==> src/rtl/serial_subtractor_if.sv <==
// Start/done handshake and operand/result bus of the bit-serial subtractor.
interface serial_subtractor_if #(
  parameter int unsigned WIDTH = 8
);
  logic             start;
  logic [WIDTH-1:0] a;
  logic [WIDTH-1:0] b;
  logic             busy;
  logic             done;
  logic [WIDTH-1:0] diff;
  logic             borrow_out;
  logic             ovf;

  // Requester side: issues operands, observes status and result.
  modport master (
    output start, a, b,
    input  busy, done, diff, borrow_out, ovf
  );

  // Subtractor side.
  modport slave (
    input  start, a, b,
    output busy, done, diff, borrow_out, ovf
  );
endinterface

==> src/rtl/serial_subtractor.sv <==
// Bit-serial two's-complement subtractor: diff = a - b, one bit per clock,
// LSB first, through a single full-subtractor cell with a registered borrow.
// The bus interface instance must be built with the same WIDTH as this module.
module serial_subtractor #(
  parameter int unsigned WIDTH = 8
) (
  input  logic                clk,
  input  logic                rst,
  serial_subtractor_if.slave  bus
);

  localparam int unsigned CW = $clog2(WIDTH) + 1;
  localparam logic [CW-1:0] LAST = CW'(WIDTH - 1);

  typedef enum logic [1:0] {
    IDLE,
    RUN,
    DONE
  } state_t;

  state_t           state;
  logic [WIDTH-1:0] a_sh;
  logic [WIDTH-1:0] b_sh;
  logic [WIDTH-2:0] res;
  logic [CW-1:0]    cnt;
  logic             br;
  logic             a_msb;
  logic             b_msb;

  logic             busy_q;
  logic             done_q;
  logic [WIDTH-1:0] diff_q;
  logic             borrow_q;
  logic             ovf_q;

  logic             ai;
  logic             bi;
  logic             d;
  logic             br_nxt;
  logic             accept;
  logic [WIDTH-1:0] res_cat;

  // Full-subtractor cell on the current LSBs, plus accept qualification.
  always_comb begin
    ai      = a_sh[0];
    bi      = b_sh[0];
    d       = ai ^ bi ^ br;
    br_nxt  = (~ai & bi) | (~(ai ^ bi) & br);
    accept  = bus.start && (state != RUN);
    // Partial result keeps only WIDTH-1 bits; the final bit joins it on the
    // last cycle, so the concatenation is both the shift input and the result.
    res_cat = {d, res};
  end

  // Control FSM and datapath; all outputs are registered here.
  always_ff @(posedge clk or posedge rst) begin
    if (rst) begin
      state    <= IDLE;
      a_sh     <= '0;
      b_sh     <= '0;
      res      <= '0;
      cnt      <= '0;
      br       <= 1'b0;
      a_msb    <= 1'b0;
      b_msb    <= 1'b0;
      busy_q   <= 1'b0;
      done_q   <= 1'b0;
      diff_q   <= '0;
      borrow_q <= 1'b0;
      ovf_q    <= 1'b0;
    end else begin
      case (state)
        IDLE, DONE: begin
          done_q <= 1'b0;
          if (accept) begin
            a_sh   <= bus.a;
            b_sh   <= bus.b;
            a_msb  <= bus.a[WIDTH-1];
            b_msb  <= bus.b[WIDTH-1];
            br     <= 1'b0;
            cnt    <= '0;
            busy_q <= 1'b1;
            state  <= RUN;
          end else begin
            state <= IDLE;
          end
        end
        RUN: begin
          a_sh <= {1'b0, a_sh[WIDTH-1:1]};
          b_sh <= {1'b0, b_sh[WIDTH-1:1]};
          res  <= res_cat[WIDTH-1:1];
          br   <= br_nxt;
          cnt  <= cnt + 1'b1;
          if (cnt == LAST) begin
            diff_q   <= res_cat;
            borrow_q <= br_nxt;
            ovf_q    <= (a_msb != b_msb) && (d != a_msb);
            busy_q   <= 1'b0;
            done_q   <= 1'b1;
            state    <= DONE;
          end
        end
        default: state <= IDLE;
      endcase
    end
  end

  assign bus.busy       = busy_q;
  assign bus.done       = done_q;
  assign bus.diff       = diff_q;
  assign bus.borrow_out = borrow_q;
  assign bus.ovf        = ovf_q;

endmodule

==> src/flat_wrapper.sv <==
// flat-port wrapper written by rule: the top's interface ports become plain ports
module serial_subtractor_flat 
#(
  parameter int unsigned WIDTH = 8
)
  (clk, rst, bus_start, bus_a, bus_b, bus_busy, bus_done, bus_diff, bus_borrow_out, bus_ovf);
  serial_subtractor_if #(.WIDTH(WIDTH)) bus_i ();
  input  logic clk;
  input  logic rst;
  input wire logic [$bits(bus_i.start)-1:0] bus_start;
  input wire logic [$bits(bus_i.a)-1:0] bus_a;
  input wire logic [$bits(bus_i.b)-1:0] bus_b;
  output wire logic [$bits(bus_i.busy)-1:0] bus_busy;
  output wire logic [$bits(bus_i.done)-1:0] bus_done;
  output wire logic [$bits(bus_i.diff)-1:0] bus_diff;
  output wire logic [$bits(bus_i.borrow_out)-1:0] bus_borrow_out;
  output wire logic [$bits(bus_i.ovf)-1:0] bus_ovf;
  assign bus_i.start = bus_start;
  assign bus_i.a = bus_a;
  assign bus_i.b = bus_b;
  assign bus_busy = bus_i.busy;
  assign bus_done = bus_i.done;
  assign bus_diff = bus_i.diff;
  assign bus_borrow_out = bus_i.borrow_out;
  assign bus_ovf = bus_i.ovf;
  serial_subtractor #(.WIDTH(WIDTH)) u_core (.clk(clk), .rst(rst), .bus(bus_i));
endmodule
==> config.mk <==
export PLATFORM = asap7
export DESIGN_NAME = serial_subtractor_flat
export DESIGN_NICKNAME = d
export VERILOG_FILES = /design/src/rtl/serial_subtractor_if.sv /design/src/rtl/serial_subtractor.sv /design/src/flat_wrapper.sv
export SDC_FILE = /design/constraint.sdc
export NUM_CORES = 1
export LEC_CHECK = 0
export BUFFER_PORTS_ARGS = -buffer_cell BUFx2_ASAP7_75t_R
export CORE_ASPECT_RATIO = 1.2
export CORE_MARGIN = 1.5
export CORE_UTILIZATION = 30
export CORNER = TC
export CTS_CLUSTER_DIAMETER = 15
export DETAILED_ROUTE_END_ITERATION = 6
export GPL_ROUTABILITY_DRIVEN = 0
export PLACE_DENSITY = 0.46
export SYNTH_ARGS = -nofsm -noshare
export SYNTH_HDL_FRONTEND = slang
export SYNTH_SLANG_ARGS = --single-unit
==> constraint.sdc <==
# times in ps, capacitances in fF
create_clock -name clk -period 340 [get_ports clk]
set_clock_uncertainty 10 [all_clocks]
set_input_delay 34 -clock clk [delete_from_list [all_inputs] [get_ports clk]]
set_output_delay 34 -clock clk [all_outputs]
set_load 0.5 [all_outputs]
# After elaboration in Yosys (flattened, before gate mapping)
# Cells that the tools add are included.
# totals
inputBits	19
wordCells	55
register_bits	44
out_inout_bits	12
# classes
bitwise_logic	7
n_eq_ne	8
n_reduce_logical	10
mux	16
add_sub_neg	1
# ops
op	count
$pmux W8 S2	2
$mux W8	2
$pmux W4 S2	1
$reduce_and A2 Y1	4
$ne A2 B1 Y1 const B	3
$pmux W1 S2	3
$mux W1	5
$add A4 B1 Y4 const B	1
$eq A4 B3 Y1 const B	1
$mux W4	1
$pmux W2 S2	1
$reduce_and A3 Y1	1
$and A1 B1 Y1	2
$eq A2 B1 Y1 const B	1
$eq A2 B2 Y1 const B	1
$logic_and A1 B1 Y1	2
$logic_not A2 Y1	1
$mux W2	1
$ne A1 B1 Y1	2
$not A1 Y1	2
$reduce_bool A2 Y1	1
$reduce_or A2 Y1	1
$xor A1 B1 Y1	2
$or A1 B1 Y1	1

# Depth between registers and ports, before layout
# Gate-level depths: netlist of the first run.
# logic_depth
word_depth	5
depth_mapped	7
depth_no_buf	5

# Worst setup path before layout of the first run
# No wires, ideal clock.
# synth_path
path_kind	flip-flop to flip-flop
startpoint	register u_core.b_sh[0]
endpoint	register u_core.ovf_q, in the netlist u_core.bus.ovf
required_ps	305.0
slack_ps	71.1
t_arrival_ps	233.9
setup_time_ps	25.0
path_stages_with_launch	6
period_less_slack_ps	268.9
n_path_buf	0
cell_sequence	DFFASRHQNx1 INVx1 FAx1 OR3x1 OA211x2 AOI21x1
# synth_between
elab_chain_len	4
# synth_rtl
item	line_no	text
from (decl)	serial_subtractor.sv:23	logic [WIDTH-1:0] b_sh;
from (signal assigned)	serial_subtractor.sv:77	b_sh <= bus.b;
from (signal assigned)	serial_subtractor.sv:90	b_sh <= {1'b0, b_sh[WIDTH-1:1]};
$xor A1 B1 Y1 (2 in series)	serial_subtractor.sv:47	d = ai ^ bi ^ br;
via u_core.d	serial_subtractor.sv:38	logic d;
$ne A1 B1 Y1	serial_subtractor.sv:97	ovf_q <= (a_msb != b_msb) && (d != a_msb);
$logic_and A1 B1 Y1	serial_subtractor.sv:97	
to (signal assigned)	serial_subtractor.sv:97	
to (decl)	serial_subtractor.sv:34	logic ovf_q;
# The timed path passes the listed nets, and every way through them passes these cells.
# A chain may end at the register's enable or synchronous reset.

# Worst setup path after layout of the first run
# layout_path
startpoint	register u_core.state[0]
endpoint	register u_core.cnt[2]
# layout_between
elab_chain_len	4
elab_cells_between_ends	10
cone_classes	eq/ne (4); mux (1); reduce/logical (5)
# layout_rtl
item	line_no	text
from (decl)	serial_subtractor.sv:21	state_t state;
from (signal assigned)	serial_subtractor.sv:58	state <= IDLE;
from (signal assigned)	serial_subtractor.sv:83	state <= RUN;
from (signal assigned)	serial_subtractor.sv:85	state <= IDLE;
$eq A2 B2 Y1 (tied with other cells)	serial_subtractor.sv:72	case (state)
$reduce_or A2 Y1 or $logic_and A1 B1 Y1 (tied branches)	serial_subtractor.sv:72, serial_subtractor.sv:49	
$ne A2 B1 Y1 (no source line) or $reduce_bool A2 Y1 (tied branches)	--	
$reduce_and A2 Y1 (no source line)	--	
to (signal assigned)	serial_subtractor.sv:93	cnt <= cnt + 1'b1;
to (decl)	serial_subtractor.sv:25	logic [CW-1:0] cnt;
# Several ways; a longest one is shown, not always the timed one.

==> flow_metrics.py, run 1 <==
metrics = {
    "critical_path": {
        "cp.arrival_ps": 311,
        "critical_path_required_ps": 367,
        "cp_max_fo": 12,
        "cp-end-kind": "flop",
        "r2r_end": "u_core.cnt[2]",
        "crit_start": "u_core.state[0]",
        "critPathKind": "flop to flop",
        "startpoint_type": "flop",
        "timing.reg2reg.setup_slack_ps": 56,
        "r2r_start": "u_core.state[0]",
        "r2r_cells": 4,
    },
    "clock_network": {
        "path_clk_slew_ps": 38,
        "cts_setup_buffers": 0,
        "clockBufferDepth": 2,
        "cts.sinks": 44,
        "htreeDepth": 2,
        "cts_tree": "built",
        "cts_root_buffer": "BUFx2",
        "clk_latency_ps": 55,
        "cts_buffers": 5,
    },
    "global_routing": {
        "grt_pass1_vias": 1900,
        "gr-total-overflow": 0,
        "grt.total_usage_pct": 4.174,
        "grt_pass1_wl_um": 892,
        "grt_max_degree": 45,
    },
    "routing": {
        "dr_wl_m4_um": 43,
        "dr_wl_m3_um": 271,
        "drc": 0,
        "wl_per_cell_um": 1.504,
        "top_signal_layer_used": "M5",
        "avgViaCountPerCell": 5.549,
        "ant_nets": 0,
        "drtIter0Drc": 39,
        "vias": 1981,
        "finalWirelength_um": 537,
        "dr.pass1.iters": 3,
        "drt-m2-wl_um": 205,
    },
    "floorplan": {
        "chipHeight_um": 13.75,
        "initial_utilization_pct": 30.80,
        "ioPinCount": 31,
        "die_x_um": 11.96,
        "rows": 39,
        "core_area_sq_um": 93.82,
        "die_area_sq_um": 164.4,
    },
    "final_layout": {
        "diodes": 0,
        "fin_util_pct": 39.08,
        "drive_gt1_share_pct": 29.03,
        "nFillCells": 496,
        "area_delta_synth_final_pct": 26.89,
        "layout.cells.non_filler": 357,
        "finalNetCount": 299,
        "multiInputGateArea_sq_um": 9.550,
        "ff_latch_area_sq_um": 16.68,
    },
    "placed_design": {
        "post-place-cells": 332,
        "hpwl_um": 372.9,
        "place_ws_ps": 60.83,
        "portBuffers": 30,
    },
    "logic_synthesis": {
        "avgSynthCellArea_sq_um": 0.1545,
        "yosysWarnings": 1,
        "yosysTopAreaCell": "DFFASRHQNx1",
        "synth_area_sq_um": 28.90,
        "synth_top_area_share_pct": 57.72,
        "synth.most_common_cell": "DFFASRHQNx1",
        "ys_async_sr_fraction_pct": 100.0,
        "synth_common_cells": "DFFASRHQNx1 (44), INVx1 (36), AO21x1 (18)",
        "synth_cells": 187,
        "synth_cell_types": 22,
        "yosysSeqAreaShare_pct": 57.72,
        "yosys_register_bits": 44,
        "ys_top_cells_by_area": "DFFASRHQNx1 (58%), AO32x1 (6.9%), AO21x1 (5.4%), INVx1 (5.4%), OA21x2 (4.9%)",
        "synth_flop_cell": "DFFASRHQNx1",
    },
    "hold_path": {
        "hold_start": "bus_a[7]",
        "whs_path_depth": 3,
        "hold_class": "primary input to flop",
        "hold_end": "u_core.a_msb",
    },
    "sta": {
        "final_max_slew_viol_count": 0,
        "hold_viol": 0,
        "rsz0062_at_grt": "false",
        "worstMarginPinSlew_ps": 193.9,
        "setup_viol": 0,
        "timing.fmax_mhz": 3522,
        "setup_ws_ps": 56.03,
        "relSlewSlack_pct": 39.41,
        "period_needed_ps": 284.0,
        "fin_setup_tns_ps": 0,
        "period_share_pct": 83.52,
    },
    "pwr": {
        "fin_total_pwr_mw": 0.6862,
        "p_leak_nw": 21.61,
        "power_density_nw_per_um2": 18710,
        "peakVddDrop_v": 0.003785,
    },
    "run_status": {
        "status": "finished clean",
    },
    "flow_run": {
        "drv_cap": 0,
    },
}
## worst max-delay path: stages, from the launching register on
cell         delay, ps
DFFASRHQNx1         86
INVx1               56
NAND2x1             52
OR3x1               45
NAND2x1             12
## report_power, final
group / switching [mW] / internal [mW] / leakage (nW) / total, mW
Combinational: 0.149 / 0.156 / 13.0 / 0.306
Sequential: 0.0451 / 0.253 / 7.79 / 0.299
Clock: 0.0474 / 0.0347 / 0.819 / 0.0821
Total: 0.242 / 0.444 / 21.6 / 0.686
## cell families after synthesis
group | Yosys count | share of synthesized area [%]
adder cells (fa/ha/maj) | 1 | 0.7064
buffers and inverters | 47 | 9.082
AND/OR/NAND/NOR | 35 | 10.95
other | 1 | 0.1514
flip-flops | 44 | 57.72
AO/OA/AOI/OAI | 59 | 21.39
## area by class of cell
cell class / instances / area share [%]
clock buffers: 7 / 1.948
inverters: 37 / 4.573
multi-input cells: 95 / 26.04
flip-flops and latches: 44 / 45.49
well taps: 78 / 6.203
tie cells: 44 / 5.249
repair buffers: 52 / 10.50
## how the worst max path moves through the flow
stage	end	slack (ps)	cells after the start
finish	u_core.cnt[2]	56	4
global route	u_core.cnt[2]	48	4
CTS	u_core.bus.borrow_out	58	4
detailed placement	u_core.cnt[2]	61	4
global placement	u_core.cnt[3]	67	4
floorplan	u_core.bus.ovf	71	5
## metal layers
metal | up-vias | track usage [%]
M6 | 0 | 0
M3 | 83 | 8.302
M7 | - | 0
M2 | 1118 | 9.072
M4 | 19 | 1.800
M1 | 761 | -
M5 | 0 | 1.292
## state kept, by name, summed over array words and instances (netlist names)
name / count
u_core.bus.done: 1
u_core.b_msb: 1
u_core.bus.borrow_out: 1
u_core.res: 7
u_core.bus.diff: 8
u_core.a_sh: 8
u_core.br: 1
u_core.a_msb: 1
u_core.cnt: 4
u_core.bus.busy: 1
u_core.bus.ovf: 1
u_core.state: 2
u_core.b_sh: 8
## repair_timing
action,in CTS,in global routing
resized for setup,0,0
endpoints found under the hold margin,17,0
hold buffers,18,0
## metrics by stage
| stage | hold slack (ps) | instance area [sq um] |
|---|---|---|
| 2_1_floorplan | 34.67 | 30.78 |
| 3_3_place_gp | 48.52 | 34.64 |
| 3_5_place_dp | 48.76 | 34.64 |
| 4_1_cts | 3.212 | 36.67 |
| 5_1_grt | 0.9697 | 36.67 |
| 6_report | 4.058 | 36.67 |
## layout by cell type (no fill, tap or decap)
cell,n
AO32x1,17
DFFASRHQNx1,44
OA21x2,14
AOI21x1,7
INVx1,35
TIEHIx1,44
AO221x1,1
INVx2,1
OAI21x1,1
AND3x1,8
OR2x2,1
OR4x2,1
NOR3x1,1
AND2x2,3
BUFx3,4
INVx4,1
NAND2x1,16
OA211x2,1
BUFx8,2
FAx1,1
BUFx2,53
OR3x1,5
AO21x1,18
Note: power is estimated with default switching activity, not from simulation.
==> inputs of run 2 (changes only) <==
--- a/config.mk
+++ b/config.mk
@@ -5,6 +5,7 @@
 export SDC_FILE = /design/constraint.sdc
 export NUM_CORES = 1
 export LEC_CHECK = 0
+export ABC_AREA = 1
 export BUFFER_PORTS_ARGS = -buffer_cell BUFx2_ASAP7_75t_R
 export CORE_ASPECT_RATIO = 1.2
 export CORE_MARGIN = 1.5
==> constraint.sdc (replaced) <==
# times in ps, capacitances in fF
create_clock -name clk -period 290 [get_ports clk]
set_clock_uncertainty 10 [all_clocks]
set_input_delay 29 -clock clk [delete_from_list [all_inputs] [get_ports clk]]
set_output_delay 29 -clock clk [all_outputs]
set_load 0.5 [all_outputs]
==> run 2 against run 1 <==
Against the previous run: the flow now finishes with violations (negative hold slack); synthesized cell count grew 9.1%; via count decreased by 0.66%; sequential power up 20%; power rose by 32%; final cell count grew 7.0%; first-iteration DRC count up 21%; worst setup slack got worse by 29 ps; die area is 7.1% higher; final area increased by 8.8%; critical path depth grew 2; core utilization decreased by 0.50 points; critical path type unchanged; largest power group unchanged.
==> flow_metrics.py, run 2 <==
metrics = {
    "run_status": {
        "status": "finished, violations left",
        "violations": "negative hold slack",
    },
    "routing": {
        "wl_per_cell_um": 1.484,
        "ant_nets": 0,
        "drc": 0,
        "dr.pass1.iters": 4,
        "finalWirelength_um": 567,
        "drtIter0Drc": 47,
        "vias": 1968,
        "avgViaCountPerCell": 5.152,
    },
    "logic_synthesis": {
        "yosysWarnings": 1,
        "synth_xor_xnor_area_share_pct": 0.5074,
        "synth_area_sq_um": 31.61,
        "yosysSeqAreaShare_pct": 52.77,
        "synth_common_cells": "DFFASRHQNx1 (44), INVx1 (38), OAI21x1 (31)",
        "yosys_register_bits": 44,
        "synth_flop_cell": "DFFASRHQNx1",
        "ys_async_sr_fraction_pct": 100.0,
        "synth_cell_types": 25,
        "synth_compound_area_share_pct": 22.56,
        "ys_top_cells_by_area": "DFFASRHQNx1 (53%), OAI21x1 (11%), OAI22x1 (6.0%), INVx1 (5.3%), NOR2x1 (4.7%)",
        "synth_top_area_share_pct": 52.77,
        "yosysTopAreaCell": "DFFASRHQNx1",
        "synth.most_common_cell": "DFFASRHQNx1",
        "synth-simple-area-share_pct": 14.30,
        "synth_comb_area_leader": "compound AO/OA/AOI/OAI gates",
        "avgSynthCellArea_sq_um": 0.1549,
        "yosys.area_share.adder_pct": 0.6458,
        "synth_cells": 204,
    },
    "critical_path": {
        "critPathKind": "flop to flop",
        "cp_max_fo": 3,
        "crit_family": "flip-flops",
        "startpoint_type": "flop",
        "cp-end-kind": "flop",
        "critical_path_required_ps": 318,
        "crit_slowest_cell": "DFFASRHQNx1",
        "path_cells": "INVx1 > FAx1 > INVx1 > AND3x1 > NOR2x1 > OAI21x1",
        "r2r_start": "u_core.br",
        "timing.reg2reg.setup_slack_ps": 27,
        "cp_num_buf_inv": 2,
        "cp_slowest_stage_delay_ps": 67,
        "crit_start": "u_core.br",
        "cp.arrival_ps": 291,
        "crit_top_cell": "INVx1",
    },
    "hold_path": {
        "hold_class": "primary input to async pin",
    },
    "global_routing": {
        "grt_max_degree": 45,
        "grt_pass1_wl_um": 933,
        "grt_busiest_layer": "M2",
        "gr-total-overflow": 0,
        "grtUsagem4_pct": 1.686,
        "grt_pass1_vias": 1953,
        "grt.m2_usage_pct": 9.159,
        "grt.total_usage_pct": 4.171,
        "m3_usage_pct": 8.259,
    },
    "floorplan": {
        "ioPinCount": 31,
        "die_x_um": 12.37,
        "initial_utilization_pct": 30.56,
        "rows": 41,
        "core_area_sq_um": 103.4,
        "die_area_sq_um": 176.2,
        "chipHeight_um": 14.24,
    },
    "clock_network": {
        "cts_root_buffer": "BUFx4",
        "cts_buffers": 5,
        "clk_latency_ps": 57,
        "cts_tree": "built",
        "clockBufferDepth": 2,
        "cts_resized": 0,
        "htreeDepth": 2,
        "cts_setup_buffers": 0,
        "postCtsHoldBufs": 16,
        "cts.sinks": 44,
        "path_clk_slew_ps": 27,
    },
    "final_layout": {
        "finalNetCount": 319,
        "final_common_cell": "BUFx2",
        "diodes": 0,
        "area_delta_synth_final_pct": 26.25,
        "mostFrequentLayoutCells": "BUFx2 (46), DFFASRHQNx1 (44), TIEHIx1 (44), INVx1 (37), OAI21x1 (31)",
        "drive_gt1_share_pct": 29.00,
        "design_area_sq_um": 39.91,
        "nFillCells": 538,
        "fin_util_pct": 38.59,
    },
    "sta": {
        "period_needed_ps": 262.5,
        "setup_ws_ps": 27.48,
        "hold_ws_ps": -0.6899,
        "hold_viol": 2,
        "worstMarginPinSlew_ps": 203.7,
        "period_share_pct": 90.52,
        "timing.fmax_mhz": 3809,
        "rsz0062_at_grt": "false",
        "fin_setup_tns_ps": 0,
        "final_max_slew_viol_count": 0,
        "setup_viol": 0,
        "relSlewSlack_pct": 36.35,
    },
    "placed_design": {
        "portBuffers": 30,
        "place_ws_ps": 21.31,
        "hpwl_um": 404.6,
        "postPlaceCellArea_sq_um": 37.65,
    },
    "flow_run": {
        "drv_cap": 0,
    },
    "pwr": {
        "peakVddDrop_v": 0.004647,
        "p_leak_nw": 23.66,
        "power_density_nw_per_um2": 22700,
    },
}
==> run 2: where the power goes <==
group | total (mW) | internal (mW) | switching [mW]
combinational | 0.418 | 0.178 | 0.239
sequential | 0.358 | 0.292 | 0.0656
clock | 0.130 | 0.0716 | 0.0587
total | 0.906 | 0.542 | 0.364
==> run 2: cell families (layout without fill, tap and decap cells) <==
family / Yosys count / count (layout)
compound gates: 60 / 60
xor+xnor: 1 / 1
fa+ha+maj: 1 / 1
buf+inv: 48 / 101
flops: 44 / 44
other cells: 1 / 44
simple gates: 49 / 49
==> run 2: per-layer routing <==
metal	up-vias	share of wire, %	wire, um
M1	787	-	-
M2	1111	41	235
M3	56	48	272
M4	14	7.2	41
M5	0	3.0	17
M6	0	0	0
M7	-	0	0
==> run 2: metrics by stage <==
stage	total power, mW	std cells
floorplan	0.7266	247
global placement	0.7836	358
detailed placement	0.7858	358
CTS	0.9175	382
global route	0.9491	382
finish	0.9060	382
==> run 2: final timing paths <==
kind	endpoint	cells past startpoint
max	u_core.bus.ovf	6
max reg2reg	u_core.bus.ovf	6
max in group asynchronous	u_core.cnt[3]	2
min in group clk	u_core.a_msb	3
min reg2reg	u_core.br	1
min	u_core.b_sh[6]	2
==> run 2: layout make-up <==
class                      count  area [sq um]  area share, %
multi-input combinational    111         12.01          30.11
timing repair buffer          53         3.966          9.938
inverter                      40         1.837          4.604
tie                           44         1.925          4.823
sequential                    44         16.68          41.80
tap                           82         2.391          5.992
clock buffer                   8         1.094          2.740
==> inputs of run 3 (changes only) <==
--- a/config.mk
+++ b/config.mk
@@ -8,7 +8,6 @@
 export ABC_AREA = 1
 export BUFFER_PORTS_ARGS = -buffer_cell BUFx2_ASAP7_75t_R
 export CORE_ASPECT_RATIO = 1.2
-export CORE_MARGIN = 1.5
 export CORE_UTILIZATION = 30
 export CORNER = TC
 export CTS_CLUSTER_DIAMETER = 15
==> constraint.sdc (replaced) <==
# times in ps, capacitances in fF
create_clock -name clk -period 290 [get_ports clk]
set_clock_uncertainty 10 [all_clocks]
set_input_delay 29 -clock clk [delete_from_list [all_inputs] [get_ports clk]]
set_output_delay 29 -clock clk [all_outputs]
set_load 2 [all_outputs]
==> run 3 against run 2 <==
Against the previous run: first-iteration DRC count down 2.1%; via count rose by 0.20%; die area decreased by 15%; combinational power up 4%; critical path type unchanged; the run now ends clean.
==> flow_metrics.py, run 3 (synthesized netlist as in run 2, its figures left out) <==
metrics = {
    "sta": {
        "period_needed_ps": 267.7,
        "hold_ws_ps": 4.810,
        "hold_viol": 0,
        "setup_viol": 0,
        "fin_setup_tns_ps": 0,
        "timing.fmax_mhz": 3735,
        "rsz0062_at_grt": "false",
        "relSlewSlack_pct": 39.85,
        "worstMarginPinSlew_ps": 192.5,
        "setup_ws_ps": 22.26,
        "final_max_slew_viol_count": 0,
        "period_share_pct": 92.32,
    },
    "global_routing": {
        "grt_max_degree": 45,
        "grt_pass1_vias": 1978,
        "gr-total-overflow": 0,
        "grt.total_usage_pct": 4.832,
        "grt_pass1_wl_um": 930,
    },
    "clock_network": {
        "clk_latency_ps": 56,
        "cts_buffers": 5,
        "cts_setup_buffers": 0,
        "cts.sinks": 44,
        "htreeDepth": 2,
        "cts_tree": "built",
        "cts_root_buffer": "BUFx4",
        "path_clk_slew_ps": 26,
        "clockBufferDepth": 2,
    },
    "floorplan": {
        "chipHeight_um": 13.24,
        "initial_utilization_pct": 30.56,
        "die_area_sq_um": 150.6,
        "die_x_um": 11.37,
        "ioPinCount": 31,
        "core_area_sq_um": 103.4,
        "rows": 41,
    },
    "pwr": {
        "p_seq_share_pct": 39.7,
        "clkPwrFrac_pct": 12.1,
        "switchingPower_mw": 0.3767,
        "power_density_nw_per_um2": 22640,
        "fin_total_pwr_mw": 0.8983,
        "p_comb_share_pct": 48.2,
        "p_int_mw": 0.5216,
        "peakVddDrop_v": 0.004649,
        "p_leak_nw": 23.26,
        "swShare_pct": 41.93,
    },
    "placed_design": {
        "post-place-cells": 358,
        "postPlaceCellArea_sq_um": 37.65,
        "hpwl_um": 391.8,
        "place_ws_ps": 18.92,
        "portBuffers": 30,
    },
    "routing": {
        "ant_nets": 0,
        "drtIter0Drc": 46,
        "avgViaCountPerCell": 5.162,
        "vias": 1972,
        "wl_per_cell_um": 1.450,
        "finalWirelength_um": 554,
        "drc": 0,
        "dr.pass1.iters": 2,
    },
    "critical_path": {
        "cp_max_fo": 3,
        "cp-end-kind": "flop",
        "cp.arrival_ps": 296,
        "critPathKind": "flop to flop",
        "startpoint_type": "flop",
        "critical_path_required_ps": 318,
    },
    "final_layout": {
        "final_common_cell": "BUFx2",
        "mostFrequentLayoutCells": "BUFx2 (47), DFFASRHQNx1 (44), TIEHIx1 (44), INVx1 (37), OAI21x1 (31)",
        "layout.cells.non_filler": 382,
        "drive_gt1_share_pct": 29.00,
        "design_area_sq_um": 39.67,
        "finalNetCount": 319,
        "diodes": 0,
        "fin_util_pct": 38.36,
        "area_delta_synth_final_pct": 25.51,
    },
    "run_status": {
        "status": "finished clean",
    },
    "flow_run": {
        "drv_cap": 0,
    },
    "hold_path": {
        "hold_class": "primary input to async pin",
    },
}
-- run 3: changes by cell type in the layout (fill, tap and decap cells not counted), sizes merged --
| cell | delta |
|---|---|
| INV | +1 |
| BUF | -1 |
-- run 3: per-layer routing --
layer | routed length, um | share of wire, % | track usage, %
M3 | 272 | 49 | 9.679
M5 | 14 | 2.5 | 1.436
M6 | 0 | 0 | 0
M2 | 233 | 42 | 10.79
M4 | 34 | 6.1 | 1.812
M7 | 0 | 0 | 0
-- run 3: final cells by class --
class / instances / area [sq um]
timing repair buffer: 53 / 3.966
tap: 82 / 2.391
fill: 537 / 63.74
clock buffer: 7 / 0.7873
multi-input combinational: 111 / 12.01
tie: 44 / 1.925
sequential: 44 / 16.68
inverter: 40 / 1.837
clock inverter: 1 / 0.07290
-- run 3: power by group through the flow --
| stage | Clock, mW | Sequential (mW) | Combinational, mW |
|---|---|---|---|
| after floorplan | 0 | 0.360 | 0.381 |
| after global placement | 0 | 0.364 | 0.433 |
| after detailed placement | 0 | 0.364 | 0.436 |
| after CTS | 0.112 | 0.358 | 0.440 |
| after global routing | 0.117 | 0.364 | 0.462 |
| final | 0.108 | 0.357 | 0.433 |
-- run 3: repair_timing --
item                                   in CTS  in global routing
gates resized for setup                     0                  0
hold buffers                               15                  1
endpoints found under the hold margin      16                  1
setup endpoints to repair                   0                  0
-- run 3: critical path: stages (launching register included) --
cell and delay [ps]:
DFFASRHQNx1 68, INVx1 20, FAx1 68, INVx1 28, AND3x1 31, NOR2x1 12
OAI21x1 12
-- run 3: final timing paths --
check                      startpoint              to  slack, ps  depth (start not counted)
max                         u_core.br  u_core.bus.ovf         22                          6
min                               rst  u_core.b_sh[6]          5                          2
max reg2reg                 u_core.br  u_core.bus.ovf         22                          6
min reg2reg                 u_core.br       u_core.br         45                          1
max in group asynchronous         rst  u_core.bus.ovf        228                          2
min in group clk            bus_start    u_core.a_msb          5                          3
